<file path="src/rtl/btn_debounce.sv">
// Four-button debouncer with synchronisers, press pulses and an event strobe carrying a code and the switch value.
// Optional auto-repeat while a button is held: define BTN_AUTOREPEAT_EN.
module btn_debounce #(
    parameter int BOUND         = 1000000,
    parameter int REPEAT_DELAY  = 25000000,
    parameter int REPEAT_PERIOD = 5000000
) (
    input  logic       clk,
    input  logic       rst,
    input  logic       BTN_SOUTH,
    input  logic       BTN_WEST,
    input  logic       BTN_NORTH,
    input  logic       BTN_EAST,
    input  logic [3:0] SW,
    output logic [3:0] btn_level,
    output logic [3:0] btn_press,
    output logic       evt_valid,
    output logic [1:0] evt_code,
    output logic [3:0] evt_sw
);

    localparam int CW = $clog2(BOUND);

    if (BOUND < 2 || BOUND > 2097151 || REPEAT_DELAY < 1 || REPEAT_PERIOD < 1) begin : g_bad_param
        $error("btn_debounce: parameter out of range");
    end

    logic [3:0]    btn_raw;
    logic [3:0]    btn_s1_q, btn_s2_q;
    logic [3:0]    sw_s1_q, sw_s2_q;
    logic [CW-1:0] cnt_q [4];
    logic [CW-1:0] cnt_d [4];
    logic [3:0]    level_q, level_d, level_prev_q;
    logic [3:0]    press_q, press_d;
    logic [1:0]    evt_code_q, evt_code_d;
    logic [3:0]    evt_sw_q, evt_sw_d;

    assign btn_raw = {BTN_SOUTH, BTN_WEST, BTN_NORTH, BTN_EAST};

`ifdef BTN_AUTOREPEAT_EN
    localparam int RMAX = (REPEAT_DELAY > REPEAT_PERIOD) ? REPEAT_DELAY : REPEAT_PERIOD;
    localparam int RW   = $clog2(RMAX + 1);

    logic [RW-1:0] rpt_q [4];
    logic [RW-1:0] rpt_d [4];
    logic [3:0]    rpt_hit;

    // Timer loads on the initial pulse, then reloads with the period each time it expires.
    always_comb begin
        for (int i = 0; i < 4; i++) begin
            rpt_hit[i] = level_q[i] & level_prev_q[i] & (rpt_q[i] == '0);
            if (!level_q[i]) begin
                rpt_d[i] = '0;
            end else if (!level_prev_q[i]) begin
                rpt_d[i] = RW'(REPEAT_DELAY - 1);
            end else if (rpt_q[i] == '0) begin
                rpt_d[i] = RW'(REPEAT_PERIOD - 1);
            end else begin
                rpt_d[i] = rpt_q[i] - 1'b1;
            end
        end
    end

    always_ff @(posedge clk) begin
        for (int i = 0; i < 4; i++) begin
            if (rst) begin
                rpt_q[i] <= '0;
            end else begin
                rpt_q[i] <= rpt_d[i];
            end
        end
    end
`endif

    always_comb begin
        for (int i = 0; i < 4; i++) begin
            level_d[i] = level_q[i];
            cnt_d[i]   = '0;
            if (btn_s2_q[i] != level_q[i]) begin
                if (cnt_q[i] == CW'(BOUND - 1)) begin
                    level_d[i] = btn_s2_q[i];
                end else begin
                    cnt_d[i] = cnt_q[i] + 1'b1;
                end
            end
        end

`ifdef BTN_AUTOREPEAT_EN
        press_d = (level_q & ~level_prev_q) | rpt_hit;
`else
        press_d = level_q & ~level_prev_q;
`endif

        evt_code_d = evt_code_q;
        evt_sw_d   = evt_sw_q;
        if (|press_d) begin
            evt_sw_d = sw_s2_q;
            // SOUTH sits in the MSB and wins ties.
            if (press_d[3]) begin
                evt_code_d = 2'd0;
            end else if (press_d[2]) begin
                evt_code_d = 2'd1;
            end else if (press_d[1]) begin
                evt_code_d = 2'd2;
            end else begin
                evt_code_d = 2'd3;
            end
        end
    end

    always_ff @(posedge clk) begin
        if (rst) begin
            btn_s1_q     <= '0;
            btn_s2_q     <= '0;
            sw_s1_q      <= '0;
            sw_s2_q      <= '0;
            level_q      <= '0;
            level_prev_q <= '0;
            press_q      <= '0;
            evt_code_q   <= '0;
            evt_sw_q     <= '0;
            for (int i = 0; i < 4; i++) begin
                cnt_q[i] <= '0;
            end
        end else begin
            btn_s1_q     <= btn_raw;
            btn_s2_q     <= btn_s1_q;
            sw_s1_q      <= SW;
            sw_s2_q      <= sw_s1_q;
            level_q      <= level_d;
            level_prev_q <= level_q;
            press_q      <= press_d;
            evt_code_q   <= evt_code_d;
            evt_sw_q     <= evt_sw_d;
            for (int i = 0; i < 4; i++) begin
                cnt_q[i] <= cnt_d[i];
            end
        end
    end

    assign btn_level = level_q;
    assign btn_press = press_q;
    assign evt_valid = |press_q;
    assign evt_code  = evt_code_q;
    assign evt_sw    = evt_sw_q;

endmodule

</file>
<file path="config.mk">
export PLATFORM = ihp-sg13g2
export DESIGN_NAME = btn_debounce
export DESIGN_NICKNAME = d
export VERILOG_FILES = /design/src/rtl/btn_debounce.sv
export SDC_FILE = /design/constraint.sdc
export NUM_CORES = 1
export LEC_CHECK = 0
export ABC_AREA = 1
export BUFFER_PORTS_ARGS = -buffer_cell sg13g2_buf_4
export CAP_MARGIN = 40
export CELL_PAD_IN_SITES_DETAIL_PLACEMENT = 1
export CELL_PAD_IN_SITES_GLOBAL_PLACEMENT = 1
export CORE_UTILIZATION = 35
export CTS_CLUSTER_SIZE = 5
export DETAILED_ROUTE_END_ITERATION = 12
export PLACE_DENSITY_LB_ADDON = 0.3
export SETUP_SLACK_MARGIN = 0.02
export SLEW_MARGIN = 40
export SYNTH_ARGS = -nofsm -noshare
export SYNTH_HDL_FRONTEND = slang
export SYNTH_SLANG_ARGS = --single-unit
export TNS_END_PERCENT = 50
</file>
<file path="constraint.sdc">
create_clock -name clk -period 4.07 [get_ports clk]
set_input_delay 0.6105 -clock clk [delete_from_list [all_inputs] [get_ports clk]]
set_output_delay 0.6105 -clock clk [all_outputs]
set_load 0.03 [all_outputs]
</file>
==> impl_metrics.json <==
{
  "nWellTaps": 0,
  "slew-limit-headroom": 0.877,
  "rrSetupSlack_ns": 2.23,
  "synth_seq_area_share": 0.616,
  "period_share": 0.453,
  "drv_fanout": 1,
  "critPathCaptureType": "flip-flop",
  "finalWorstPathRequiredPeriod_ns": 1.84,
  "dr.pass1.iters": 4,
  "final_util": 0.465,
  "p_per_area_nw_per_um2": 270,
  "drtAntennaViolNets": 0,
  "cp_max_fo": 4,
  "combPwrFrac": 0.010,
  "worstMarginPinSlew_ns": 0.309,
  "cap_viol_max_count": 0,
  "rr_worst_depth": 11,
  "holdWs_ns": 0.257,
  "status": "finished, violations left",
  "hp-class": "flip-flop to flip-flop",
  "drv_slew": 0,
  "drive_gt1_frac": 0.138,
  "required_ns": 4.31,
  "placedCellCount": 678,
  "grt_start_max_net_pins": 17,
  "cts_num_sinks": 114,
  "drc": 0,
  "r2r-start": "cnt_q[2][0]",
  "cts_tree": "built",
  "clk_path_buf_depth": 3,
  "port_buffers": 24,
  "fin_setup_tns_ns": 0,
  "pwr-share-clk": 0.511,
  "netlist_area_um2": 9070,
  "violations": "max-fanout violations",
  "dp_worst_setup_slack_ns": 2.23,
  "core_um2": 25500,
  "ys_ff_latch": 114,
  "htreeDepth": 5,
  "die_w_um": 196,
  "fin_worst_skew_ns": 0.00534,
  "wl_per_cell_um": 19.2,
  "endpoint": "cnt_q[2][19]",
  "synthCells": 538,
  "fmax_mhz": 542,
  "timing.rr.end": "cnt_q[2][19]",
  "grt_use_total": 0.0533,
  "crit_type": "flip-flop to flip-flop",
  "finalNonFillerCells": 741,
  "final_hold_viol_count": 0,
  "fill_cells": 1750,
  "ys_warn_count": 1,
  "cp_data_arrival_time_ns": 2.09,
  "syn2layout_area_growth_pct": 30.6,
  "start_kind": "flip-flop",
  "io_pins": 25,
  "fin_ws_ns": 2.23,
  "grt_first_pass_wirelength_um": 24000,
  "cts_buffers": 49,
  "ff_latch_area_um2": 5580,
  "p_leak_nw": 845,
  "clk_pin_slew_ns": 0.02,
  "p_int_mw": 2.71,
  "power.switching_mw": 0.481,
  "cts_setup_buffers": 0,
  "grt_antenna_before_repair": 0,
  "crit_start": "cnt_q[2][0]",
  "gr-total-overflow": 0,
  "place.gp.congestion": 0.498,
  "wirelength_um": 14200,
  "finalSetupViolCount": 0,
  "vias": 3710,
  "initial_utilization": 0.356,
  "cts_root_buffer": "buf_8",
  "peakVddDrop_mv": 2.75,
  "switching_share": 0.151,
  "ys_types": 25,
  "seq_power_share": 0.479,
  "rsz0062_at_grt": "no",
  "first_iter_violations": 137,
  "syn_area_per_cell_um2": 16.9,
  "vias_per_cell": 5.01,
  "synthFlopType": "dfrbpq_1",
  "dieArea_um2": 38400,
  "hold_buffers": 0,
  "n_antenna_cell": 0,
  "cts_resized": 0,
  "rows": 42,
  "fin_nets": 739,
  "post-dp-hpwl_um": 10400,
  "grt_pass1_vias": 4057,
  "clock_latency_ns": 0.37,
  "multi_input_area_um2": 2970,
  "dieHeight_um": 196
}
-- worst min-delay path by stage --
stage / start / endpoint / slack (ns) / cells past startpoint
final: sw_s1_q[0] / sw_s2_q[0] / 0.26 / 1
after global routing: sw_s1_q[0] / sw_s2_q[0] / 0.26 / 1
after floorplan: level_prev_q[1] / btn_press[1] / 0.24 / 1
after global placement: sw_s1_q[3] / sw_s2_q[3] / 0.25 / 1
after CTS: sw_s1_q[0] / sw_s2_q[0] / 0.26 / 1
after detailed placement: sw_s1_q[0] / sw_s2_q[0] / 0.25 / 1
-- per-layer routing --
metal   GRT usage  wire [µm]  vias to the layer above  share of wire
Metal1          -          -                     2109              -
Metal2      0.139       8320                     1589           0.58
Metal3     0.0811       5870                       12           0.41
Metal4          0         35                        0         0.0025
Metal5          0          0                        -              0
-- cells in the mapped netlist, drive strengths merged (7+ instances only) --
cell | instances | area, µm²
inv | 80 | 435
nand2 | 45 | 345
buf | 9 | 65.3
nand3 | 15 | 136
nor2 | 95 | 697
dfrbpq | 114 | 5580
o21ai | 17 | 154
nand2b | 8 | 78.0
nor2b | 33 | 339
a21oi | 19 | 172
nor3 | 80 | 791
nor4 | 7 | 87.1
-- critical path, cell delays in order, from the launching register on --
cell	delay (ns)
dfrbpq_1	0.21
nand3_1	0.12
nor2b_2	0.10
nand4_1	0.18
nor3_2	0.17
nand3_1	0.18
nor3_2	0.15
nand3_1	0.20
nor3_2	0.19
nand2_2	0.08
nand2_1	0.04
nor2b_2	0.10
-- area by class of cell --
class / instances / area share
multi-input combinational: 334 / 0.251
tie: 114 / 0.0699
timing repair buffer: 36 / 0.0368
clock inverter: 14 / 0.00644
clock buffer: 49 / 0.127
inverter: 80 / 0.0368
sequential: 114 / 0.472
-- registers in the layout (all words and copies together) (netlist names) --
signal,flops
cnt_q,80
btn_level,4
btn_press,4
btn_s1_q,4
btn_s2_q,4
evt_sw,4
level_prev_q,4
sw_s1_q,4
sw_s2_q,4
evt_code,2
-- cells by family (layout without fill, tap and decap cells) --
logic type,count (synthesis),in the layout,synth area share
AND/OR/NAND/NOR,296,296,0.289
flip-flops,114,114,0.616
buffers and inverters,89,179,0.0552
AO/OA/AOI/OAI,36,36,0.0360
XOR/XNOR,2,2,0.00320
other,1,114,0.000800
-- stage by stage --
step	area (µm²)	total power, mW
2_1_floorplan	9890	1.56
3_3_place_gp	10300	1.57
3_5_place_dp	10300	1.57
4_1_cts	11800	3.22
5_1_grt	11800	3.29
6_report	11800	3.19
-- power by group through the flow --
stage | Combinational, mW | Sequential [mW] | Clock [mW]
after CTS | 0.0307 | 1.53 | 1.66
after detailed placement | 0.0305 | 1.54 | 0
after global routing | 0.0377 | 1.53 | 1.72
after floorplan | 0.0214 | 1.54 | 0
after global placement | 0.0298 | 1.54 | 0
final | 0.0324 | 1.53 | 1.63
-- cells in the final DEF (no fill, tap or decap), drive strengths merged --
master / instances
and4: 1
nand3: 15
a21oi: 19
nand4: 6
inv: 94
xor2: 1
nor3: 80
and2: 4
tiehi: 114
or4: 2
nand2b: 8
nor2b: 33
nand2: 45
o21ai: 17
buf: 85
xnor2: 1
nor2: 95
nor4: 7
dfrbpq: 114
Note: power is estimated with default switching activity, not from simulation.
